$ cat src/rtl/fft_input_sequencer.sv
// fft_input_sequencer: collects 16 serial samples, then replays them in base-4 digit-reversed order for a radix-4 FFT.
//   clk, rst_n           : clock, asynchronous active-low reset
//   in_data/in_valid/in_ready          : natural-order sample stream (accepted only while loading)
//   out_data/out_sel/out_group/out_valid/out_ready : reordered sample with demux lane and butterfly group
//   frame_done           : one-cycle pulse after the last sample of a frame is delivered
module fft_input_sequencer #(
  parameter int WORD_SIZE = 16
) (
  input  logic                 clk,
  input  logic                 rst_n,
  input  logic [WORD_SIZE-1:0] in_data,
  input  logic                 in_valid,
  output logic                 in_ready,
  output logic [WORD_SIZE-1:0] out_data,
  output logic [1:0]           out_sel,
  output logic [1:0]           out_group,
  output logic                 out_valid,
  input  logic                 out_ready,
  output logic                 frame_done
);
  typedef enum logic {LOAD, DRAIN} state_t;
  state_t r_state, w_next;
  logic [WORD_SIZE-1:0] r_buf [16];
  logic [3:0] r_wr_cnt, r_rd_cnt;
  logic r_frame_done, w_in_hs, w_out_hs;
  always_comb begin
    in_ready  = r_state == LOAD;
    out_valid = r_state == DRAIN;
    w_in_hs   = in_valid && in_ready;
    w_out_hs  = out_valid && out_ready;
    w_next    = r_state;
    if (w_in_hs && r_wr_cnt == 4'd15) w_next = DRAIN;
    if (w_out_hs && r_rd_cnt == 4'd15) w_next = LOAD;
  end
  always_ff @(posedge clk or negedge rst_n) begin
    if (!rst_n) begin
      r_state      <= LOAD;
      r_wr_cnt     <= 4'd0;
      r_rd_cnt     <= 4'd0;
      r_frame_done <= 1'b0;
    end else begin
      r_state      <= w_next;
      r_frame_done <= w_out_hs && r_rd_cnt == 4'd15;
      if (w_in_hs) r_wr_cnt <= r_wr_cnt + 4'd1;
      if (w_out_hs) r_rd_cnt <= r_rd_cnt + 4'd1;
    end
  end
  // Sample storage is deliberately unreset; a full LOAD always precedes any read.
  always_ff @(posedge clk) begin
    if (w_in_hs) r_buf[r_wr_cnt] <= in_data;
  end
  // Swapping the two base-4 digits of rd_cnt gives the radix-4 input order.
  assign out_data   = r_buf[{r_rd_cnt[1:0], r_rd_cnt[3:2]}];
  assign out_sel    = r_rd_cnt[1:0];
  assign out_group  = r_rd_cnt[3:2];
  assign frame_done = r_frame_done;
endmodule
$ cat config.mk
export PLATFORM = ihp-sg13g2
export DESIGN_NAME = fft_input_sequencer
export DESIGN_NICKNAME = d
export VERILOG_FILES = /design/src/rtl/fft_input_sequencer.sv
export SDC_FILE = /design/constraint.sdc
export NUM_CORES = 1
export LEC_CHECK = 0
export ABC_CLOCK_PERIOD_IN_PS = 2300
export BUFFER_PORTS_ARGS = -buffer_cell sg13g2_buf_4
export CORE_UTILIZATION = 50
export DETAILED_ROUTE_END_ITERATION = 7
export MAX_ROUTING_LAYER = Metal4
export PLACE_DENSITY = 0.69
export SYNTH_ARGS = -nofsm -noshare
export SYNTH_HDL_FRONTEND = slang
export SYNTH_SLANG_ARGS = --single-unit
export TNS_END_PERCENT = 5
$ cat constraint.sdc
create_clock -name clk -period 2.3 [get_ports clk]
set_input_delay 0.46 -clock clk [delete_from_list [all_inputs] [get_ports clk]]
set_output_delay 0.46 -clock clk [all_outputs]
set_load 0.005 [all_outputs]
**Word level (Yosys, flattened, before mapping)**

Memories as Yosys holds them, arrays and structs flattened.
Cells that the tools add are included.

- Memory bits (writable): 256
- Memories: 1
- Output and inout port bits: 23
- Word-level logic and storage cells: 19
- Register bits after elaboration: 10
- Bits of input ports: 20

Memories:

| name | depth | bits a word | read ports | clocked after memory_dff | write ports | RTL line | text |
|---|---|---|---|---|---|---|---|
| r_buf | 16 | 16 | 1 | 0 | 1 | 23 | `logic [WORD_SIZE-1:0] r_buf [16];` |

- Bitwise gates (word level): 1
- Equal/unequal tests: 2
- Reductions and logical operators: 5
- Multiplexer cells: 4
- $add $sub $neg: 2

Operators by type and width:

| kind | count |
|---|---|
| adder 4 x 1 -> 4 bit (second input constant) | 2 |
| == test 4 bit (second input constant) | 2 |
| logical AND 1 bit | 4 |
| 2-to-1 mux 1 bit | 4 |
| nonzero test 2 bit | 1 |
| inverter 1 bit | 1 |

**Logic depth before layout (Yosys ltp)**

Gate-level depths: netlist (run 1).

- Depth in word-level cells: 5
- Depth in mapped cells: 7

**Least setup slack after synthesis (run 1)**

OpenSTA, ideal clock, no wires.

- Kind: register to output
- Start: register r_rd_cnt[2]
- End: output port out_data[5]
- Path slack: 915 ps
- Cell stages (with the launch flop): 7
- Buffers on the path: 3
- Data arrival time: 925 ps
- Path through: dfrbpq_1 -> buf_2 -> buf_8 -> buf_4 -> mux4_1 -> a22oi_1 -> nand2_1

- Cells in the longest elaborated chain, start to end: 1

Ends and longest elaborated chain:

| element | RTL line | text |
|---|---|---|
| start, declared | 24 | `logic [3:0] r_wr_cnt, r_rd_cnt;` |
| start signal, assigned | 45 | `if (w_out_hs) r_rd_cnt <= r_rd_cnt + 4'd1;` |
| memory (16 x 16 bit) | -- |  |
| end, declared | 14 | `output logic [WORD_SIZE-1:0] out_data,` |

No other way between the ends.

**Worst setup path in the final report (run 1)**

- Start: register r_rd_cnt[2]
- End: output port out_data[0]

Same word-level chain as after synthesis.

==> impl_metrics.tcl, run 1 <==
set metrics [dict create \
    status "finished, final reports clean" \
    hp-class "reg -> reg" \
    first_global_vias 7530 \
    skew_ns 0.00741 \
    drv_cap 0 \
    cpPeakStageDelay_ns 0.34 \
    powerDensity_mw_per_mm2 703 \
    route.vias.total 6759 \
    die_area_sq_mm 0.0612 \
    p_leak_nw 1290 \
    cts_tree "done" \
    drc 0 \
    synth_largest_area_cell "dfrbpq_1" \
    synth_seq_cells 266 \
    port_buffers 42 \
    finalMaxSlewViolations 0 \
    slew_headroom_pct 75.0 \
    routed.top_layer "Metal4" \
    stdcell_count 1148 \
    cts_setup_buffers 0 \
    grt_overflow 0 \
    syn_inst 780 \
    start_util_pct 51.2 \
    finalSetupTns_ns 0 \
    finalCritPeriodShare_pct 92.5 \
    metal4_length_um 279 \
    drtAntennaViolNets 0 \
    n_fill_cell 2042 \
    grt_max_degree 9 \
    hold_violations 0 \
    first_pass_iters 4 \
    fanout_violations 0 \
    dpl.cell_count 1098 \
    cts_buffer_depth 3 \
    fmax_ghz 0.470 \
    postPlaceCellArea_sq_mm 0.0246 \
    htree_num_levels 3 \
    viasPerCell 5.89 \
    fin_area_sq_mm 0.0266 \
    min_period_ns 2.13 \
    path_max_fanout 8 \
    crit_chain "buf_1 > mux4_1 > a22oi_1 > nand2_1 > buf_4" \
    taps 0 \
    cts_buffers 43 \
    gp_congestion 0.574 \
    slowest_stage "dfrbpq_1" \
    clkSinkCount 266 \
    antennaDiodeCount 0 \
    yosysSeqAreaShare_pct 57.8 \
    clk_latency_ns 0.31 \
    core_area_sq_mm 0.0440 \
    routedLengthmetal2_mm 20.6 \
    worstSetupPathType "reg -> out" \
    synth-warning-count 1 \
    syn_avg_cell_area_sq_um 28.9 \
    die_w_um 247 \
    metal3WireLength_mm 16.6 \
    drt-total-wl_mm 37.5 \
    endpoint_kind "output pin" \
    fin_util_pct 60.6 \
    synth_top_cell_area_share_pct 57.8 \
    cp.arrival_ns 1.67 \
    rsz0062_at_grt "no" \
    final_nets 1163 \
    grt_pass1_wl_mm 56.6 \
    clk_transition_reported_paths_ns 0.03 \
    io_pins 43 \
    setup_viol 0 \
    ir_drop_v 0.00979 \
    fp-row-count 55 \
    worstPathRequired_ns 1.84 \
    drive_above_1_share_pct 11.0 \
    syn_area_sq_mm 0.0225 \
    detail_route.iter0.violations 319 \
    cts.repair.resized 0 \
    ys.flop_type "dfrbpq_1" \
    cts_root_buf "buf_8" \
    post-dp-hpwl_mm 27.1 \
    synth_area_leaders "dfrbpq_1, mux2_1, mux4_1, buf_8, a22oi_1" \
    startpoint_type "register" \
    grt_antenna_before_repair 0 \
    postCtsHoldBufs 0 \
    area_growth_pct 18.2 \
    fp.dieH_um 247 \
    avgRoutedWirePerCell_um 32.7 \
    grt_use_total_pct 11.3 \
    tightest_slew_ns 0.627 \
    ys_types 30 \
]
## critical path, delay by kind of cell (launching register included)
kind                   cells  cell delay [ns]
AND/OR/NAND/NOR            1             0.10
AO/OA/AOI/OAI              1             0.18
multiplexers               1             0.31
buffers and inverters      2             0.43
flip-flops                 1             0.34
## registers in the layout, indices dropped and copies added (netlist names)
register    flops
out_valid       1
r_buf         256
r_wr_cnt        4
frame_done      1
r_rd_cnt        4
## final timing paths
check,cells after the start,startpoint,slack (ns),endpoint
worst max-delay path,5,r_rd_cnt[2]$_DFFE_PN0P_,0.17,out_data[0]
worst min-delay path,1,r_wr_cnt[2]$_DFFE_PN0P_,0.30,r_wr_cnt[2]$_DFFE_PN0P_
worst max register to register,5,r_wr_cnt[3]$_DFFE_PN0P_,0.76,r_buf[14][4]$_DFFE_PP_
worst min register to register,1,r_wr_cnt[2]$_DFFE_PN0P_,0.30,r_wr_cnt[2]$_DFFE_PN0P_
max in group asynchronous,2,rst_n,1.64,r_wr_cnt[0]$_DFFE_PN0P_
min in group asynchronous,1,rst_n,0.33,r_rd_cnt[0]$_DFFE_PN0P_
## synthesized netlist by cell type (3+ instances only)
cell	number
buf_8	23
mux2_1	250
nor3_2	8
buf_2	11
buf_1	41
nand2b_1	4
dfrbpq_1	266
nand2_1	21
a22oi_1	32
buf_4	16
nor2b_1	3
nand4_1	3
buf_16	4
xnor2_1	6
mux2_2	6
nor2_1	4
mux4_1	64
nand3_1	3
## where the power goes
group          internal, W  switching, W  total, W
registers          0.00904      0.000753   0.00980
logic              0.00298       0.00168   0.00466
clock network      0.00286       0.00140   0.00427
## final cells by class
type                    instances  area, sq um  share of cell area [%]
clock buffers                  50         2070                    7.78
inverters                       1         5.44                  0.0204
multi-input cells             417         8140                    30.6
flip-flops and latches        266        13000                    48.9
tie cells                     256         1860                    6.97
repair buffers                158         1540                    5.78
## cells by family (layout without fill, tap and decap cells)
| kind of cell | count (synthesis) | in the layout | share of synthesized area, % |
|---|---|---|---|
| DFF | 266 | 266 | 57.8 |
| and+or+nand+nor | 56 | 56 | 2.56 |
| AOI/OAI and AO/OA | 34 | 34 | 1.64 |
| other | 1 | 256 | 0.0322 |
| buffers and inverters | 96 | 209 | 6.03 |
| xor gates and xnor gates | 7 | 7 | 0.451 |
| muxes | 320 | 320 | 31.5 |
## per-stage QoR
step                power [W]  setup slack [ns]  hold WS (ns)
detailed placement     0.0145             0.410         0.289
global placement       0.0144             0.437         0.288
CTS                    0.0188            0.0638         0.300
floorplan              0.0132             0.915         0.298
global route           0.0194            0.0444         0.297
finish                 0.0187             0.173         0.299
## per-layer routing
layer	GRT usage [%]	vias to the layer above
Metal1	-	3625
Metal5	-	-
Metal3	13.0	40
Metal4	0.0355	0
Metal2	20.2	3094
## layout by cell type (no fill, tap or decap), types with 12 or more instances in the layout
cell and n:
a22oi_1 32, buf_1 100, buf_16 41, buf_4 45, buf_8 12, dfrbpq_1 266
mux2_1 250, mux4_1 64, nand2_1 21, tiehi 256
Note: power is estimated with default switching activity, not from simulation.
==> run 2: changes to the inputs <==
--- a/config.mk
+++ b/config.mk
@@ -5,6 +5,7 @@
 export SDC_FILE = /design/constraint.sdc
 export NUM_CORES = 1
 export LEC_CHECK = 0
+export ABC_AREA = 1
 export ABC_CLOCK_PERIOD_IN_PS = 2300
 export BUFFER_PORTS_ARGS = -buffer_cell sg13g2_buf_4
 export CORE_UTILIZATION = 50
==> impl_metrics.tcl, run 2 <==
set metrics [dict create \
    post-dp-hpwl_mm 35.4 \
    setup_slack_ns 0.166 \
    cts_buffer_depth 3 \
    htree_num_levels 3 \
    endpoint_kind "output pin" \
    ir_drop_v 0.0103 \
    ys.flop_type "dfrbpq_1" \
    viasPerCell 5.49 \
    start_util_pct 50.7 \
    cts_buffers 43 \
    final_nets 2042 \
    grt_overflow 0 \
    port_buffers 42 \
    grt_antenna_before_repair 0 \
    startpoint_type "register" \
    powerDensity_mw_per_mm2 622 \
    synth_commonest_cells "nand2_1, dfrbpq_1, o21ai_1" \
    first_global_vias 11130 \
    tightest_slew_ns 0.790 \
    fanout_violations 0 \
    clk_transition_reported_paths_ns 0.03 \
    synth_largest_area_cell "dfrbpq_1" \
    synth_top_cell_area_share_pct 53.0 \
    detail_route.iter0.violations 558 \
    cts_root_buf "buf_8" \
    path_max_fanout 8 \
    syn_inst 1626 \
    first_pass_iters 5 \
    min_period_ns 2.13 \
    hp-class "reg -> reg" \
    drc 0 \
    fin_util_pct 59.1 \
    synth_seq_cells 266 \
    finalCritPeriodShare_pct 92.8 \
    postPlaceCellArea_sq_mm 0.0266 \
    gp_congestion 0.545 \
    synth.most_common_cell "nand2_1" \
    yosysSeqAreaShare_pct 53.0 \
    clkSinkCount 266 \
    io_pins 43 \
    synth_area_leaders "dfrbpq_1, nand2_1, o21ai_1, buf_8, inv_1" \
    grt_max_degree 9 \
    fin_area_sq_mm 0.0287 \
    fp-row-count 58 \
    final_common_cell "nand2_1" \
    avgRoutedWirePerCell_um 23.4 \
    p_leak_nw 1390 \
    syn_area_sq_mm 0.0246 \
    route.vias.total 11135 \
    postCtsHoldBufs 0 \
    drtAntennaViolNets 0 \
    area_growth_pct 16.7 \
    core_area_sq_mm 0.0485 \
    cts_setup_buffers 0 \
    die_area_sq_mm 0.0659 \
    fp.dieH_um 257 \
    cp.arrival_ns 1.67 \
    drive_above_1_share_pct 5.92 \
    fmax_ghz 0.469 \
    setup_viol 0 \
    ys_types 22 \
    hold_violations 0 \
    top_regs "r_buf (256), r_rd_cnt (4), r_wr_cnt (4)" \
    rsz0062_at_grt "no" \
    grt_pass1_wl_mm 74.5 \
    top_register "r_buf" \
    skew_ns 0.0126 \
    drv_cap 0 \
    die_w_um 257 \
    worstPathRequired_ns 1.84 \
    drt-total-wl_mm 47.5 \
    grt_use_total_pct 13.2 \
    post-place-ws_ns 0.355 \
    antennaDiodeCount 0 \
    finalSetupTns_ns 0 \
    cts_tree "done" \
    syn_avg_cell_area_sq_um 15.1 \
    worstSetupPathType "reg -> out" \
    taps 0 \
    synth-warning-count 1 \
    largest_register_ffs 256 \
    slew_headroom_pct 68.5 \
    finalMaxSlewViolations 0 \
    layout_common_cells "nand2_1, dfrbpq_1, o21ai_1" \
    clk_latency_ns 0.31 \
    status "finished, final reports clean" \
    power_w 0.0179 \
]
==> run 2: cell type report <==
type	instances	area [sq um]
Fill cell	2617	19800
Sequential cell	266	13000
Multi-Input combinational cell	1070	8900
Clock buffer	50	2070
Timing Repair Buffer	216	1890
Tie cell	256	1860
Inverter	169	940
==> run 2: cells by family after synthesis <==
group | after synthesis | synth area share, %
AO/OA/AOI/OAI | 340 | 12.5
XOR/XNOR | 5 | 0.295
buffers and inverters | 289 | 10.8
flip-flops | 266 | 53.0
other | 1 | 0.0295
AND/OR/NAND/NOR | 725 | 23.4
==> run 2: worst paths after layout <==
path	start	to	slack (ns)	depth (start not counted)
hold reg to reg	r_buf[11][8]$_DFFE_PP_	r_buf[11][8]$_DFFE_PP_	0.29	2
setup / recovery	r_rd_cnt[2]$_DFFE_PN0P_	out_data[1]	0.17	10
max in group asynchronous	rst_n	r_wr_cnt[2]$_DFFE_PN0P_	1.65	2
setup reg to reg	out_valid$_DFFE_PN0P_	r_buf[12][3]$_DFFE_PP_	0.57	6
hold / removal	r_buf[11][8]$_DFFE_PP_	r_buf[11][8]$_DFFE_PP_	0.29	2
min in group asynchronous	rst_n	frame_done$_DFF_PN0_	0.33	1
==> run 2: routing by layer <==
layer	up-vias	GRT usage (%)	routed length, um
Metal5	-	-	0
Metal3	245	14.7	20300
Metal2	5005	24.2	25600
Metal4	0	0.171	1620
Metal1	5885	-	-
==> run 2: power breakdown <==
group | internal [W] | switching, W
combinational | 0.00192 | 0.00276
sequential | 0.00836 | 0.000527
clock | 0.00286 | 0.00142
==> run 2: through the flow <==
| stage | hold WS, ns | std cells |
|---|---|---|
| floorplan | 0.265 | 1881 |
| detailed placement | 0.279 | 1977 |
| CTS | 0.288 | 2027 |
| global route | 0.291 | 2027 |
| finish | 0.285 | 2027 |
| global placement | 0.275 | 1977 |
==> run 2: timing repair <==
action | CTS | global route
hold endpoints to repair | 0 | 0
resized for setup | 0 | 1
setup endpoints to repair | 0 | 1
==> run 2: worst max-delay path: stages, from the launching register on <==
cell and delay, ns:
dfrbpq_1 0.21, buf_2 0.16, buf_1 0.19, buf_1 0.18
nor2_1 0.07, nor2b_1 0.07, nand2_1 0.08, a21oi_1 0.10
nor2_1 0.07, nand2_1 0.12, buf_4 0.13
==> run 3: changes to the inputs <==
--- a/config.mk
+++ b/config.mk
@@ -11,7 +11,7 @@
 export CORE_UTILIZATION = 50
 export DETAILED_ROUTE_END_ITERATION = 7
 export MAX_ROUTING_LAYER = Metal4
-export PLACE_DENSITY = 0.69
+export PLACE_DENSITY = 0.74
 export SYNTH_ARGS = -nofsm -noshare
 export SYNTH_HDL_FRONTEND = slang
 export SYNTH_SLANG_ARGS = --single-unit
==> impl_metrics.tcl, run 3 (synthesis gave the netlist of run 2 again) <==
set metrics [dict create \
    grt_max_degree 9 \
    taps 0 \
    top_regs "r_buf (256), r_rd_cnt (4), r_wr_cnt (4)" \
    finalSetupTns_ns 0 \
    fmax_ghz 0.464 \
    post-dp-hpwl_mm 35.5 \
    hold_violations 0 \
    rsz0062_at_grt "no" \
    clkSinkCount 266 \
    area_growth_pct 17.0 \
    ir_drop_v 0.0127 \
    cts.repair.resized 0 \
    status "finished, final reports clean" \
    slew_headroom_pct 74.7 \
    cts_setup_buffers 0 \
    p_leak_nw 1390 \
    grt_use_total_pct 13.1 \
    path_max_fanout 8 \
    first_global_vias 11264 \
    cts_tree "done" \
    drv_cap 0 \
    crit_chain "inv_4 > buf_1 > buf_1 > nand2b_1 > nand3_1 > a21oi_1 > nor2_1 > nand2_1 > buf_4" \
    grt_antenna_before_repair 0 \
    port_buffers 42 \
    largest_register_ffs 256 \
    setup_viol 0 \
    fin_util_pct 59.3 \
    cpPeakStageDelay_ns 0.25 \
    avgRoutedWirePerCell_um 23.1 \
    final_common_cell "nand2_1" \
    cts_buffers 43 \
    drt-total-wl_mm 46.9 \
    min-delay-start "r_buf[5][15]$_DFFE_PP_" \
    die_w_um 257 \
    startpoint_type "register" \
    worstSetupPathType "reg -> out" \
    slowest_stage "dfrbpq_1" \
    hold_end "r_buf[5][15]$_DFFE_PP_" \
    cts_root_buf "buf_8" \
    drive_above_1_share_pct 6.24 \
    grt_pass1_wl_mm 74.0 \
    viasPerCell 5.51 \
    start_util_pct 50.7 \
    grt_overflow 0 \
    route.vias.total 11212 \
    rr_startpoint "out_valid$_DFFE_PN0P_" \
    layout_common_cells "nand2_1, dfrbpq_1, o21ai_1" \
    min_period_ns 2.15 \
    tightest_slew_ns 0.635 \
    gp_congestion 0.563 \
    fanout_violations 0 \
    io_pins 43 \
    cts_buffer_depth 3 \
    htree_num_levels 3 \
    skew_ns 0.00749 \
    antennaDiodeCount 0 \
    first_pass_iters 5 \
    detail_route.iter0.violations 503 \
    reg2reg_slack_ns 0.66 \
    fp.dieH_um 257 \
    final_nets 2049 \
    min_path_cells 2 \
    postCtsHoldBufs 0 \
    powerDensity_mw_per_mm2 620 \
    clk_latency_ns 0.31 \
    endpoint_kind "output pin" \
    cp.arrival_ns 1.69 \
    clk_transition_reported_paths_ns 0.03 \
    r2r-end "r_buf[2][9]$_DFFE_PP_" \
    hp-class "reg -> reg" \
    cp_common_cell "buf_1" \
    top_register "r_buf" \
    core_area_sq_mm 0.0485 \
    drtAntennaViolNets 0 \
    die_area_sq_mm 0.0659 \
    reg2reg_depth 6 \
    finalMaxSlewViolations 0 \
    finalCritPeriodShare_pct 93.6 \
    fp-row-count 58 \
    drc 0 \
    worstPathRequired_ns 1.84 \
]
==> run 3: cell types whose count changed in the layout (fill, tap and decap cells not counted) <==
| cell | previous run | this run |
|---|---|---|
| buf_2 | 9 | 12 |
| buf_4 | 42 | 46 |
==> run 3: critical path, delay by kind of cell (launching register included) <==
| family | cells | cell delay (ns) |
|---|---|---|
| AOI/OAI and AO/OA | 1 | 0.07 |
| DFF | 1 | 0.25 |
| and+or+nand+nor | 4 | 0.41 |
| buffers and inverters | 4 | 0.65 |
==> run 3: metrics by stage <==
stage                     power (W)  worst slack, ns  hold WS (ns)  instance area [sq um]  std cells
after floorplan              0.0120             1.07         0.265                  26400       1881
after global placement       0.0134            0.430         0.276                  26700       1984
after detailed placement     0.0135            0.387         0.279                  26700       1984
after CTS                    0.0178           0.0906         0.287                  28800       2034
after global routing         0.0187          0.00317         0.293                  28800       2034
final                        0.0178            0.147         0.285                  28800       2034
==> run 3: how the worst max path moves through the flow <==
stage                                       start               endpoint  slack [ns]
after floorplan           r_rd_cnt[2]$_DFFE_PN0P_            out_data[2]        1.07
after global routing      r_rd_cnt[2]$_DFFE_PN0P_            out_data[7]       0.003
after global placement                   in_valid  r_buf[2][9]$_DFFE_PP_        0.43
after CTS                 r_rd_cnt[2]$_DFFE_PN0P_            out_data[7]        0.09
after detailed placement                 in_valid  r_buf[2][1]$_DFFE_PP_        0.39
final                     r_rd_cnt[2]$_DFFE_PN0P_           out_data[10]        0.15
==> run 3: area by class of cell <==
class / instances / area (sq um)
Multi-Input combinational cell: 1070 / 8900
Sequential cell: 266 / 13000
Fill cell: 2589 / 19700
Inverter: 169 / 940
Tie cell: 256 / 1860
Clock buffer: 50 / 2070
Timing Repair Buffer: 223 / 1970
==> run 3: per-layer routing <==
layer | GRT usage (%) | wire (um) | share of wire (%) | vias to the layer above
Metal1 | - | - | - | 5894
Metal2 | 23.9 | 25200 | 54 | 5054
Metal3 | 14.8 | 20100 | 43 | 264
Metal4 | 0.131 | 1560 | 3.3 | 0
Metal5 | - | 0 | 0 | -
==> run 3: report_power, final <==
part           internal (W)  total (W)  switching, W
Clock               0.00287    0.00428       0.00142
Combinational       0.00193    0.00465       0.00272
Sequential          0.00837    0.00891      0.000541
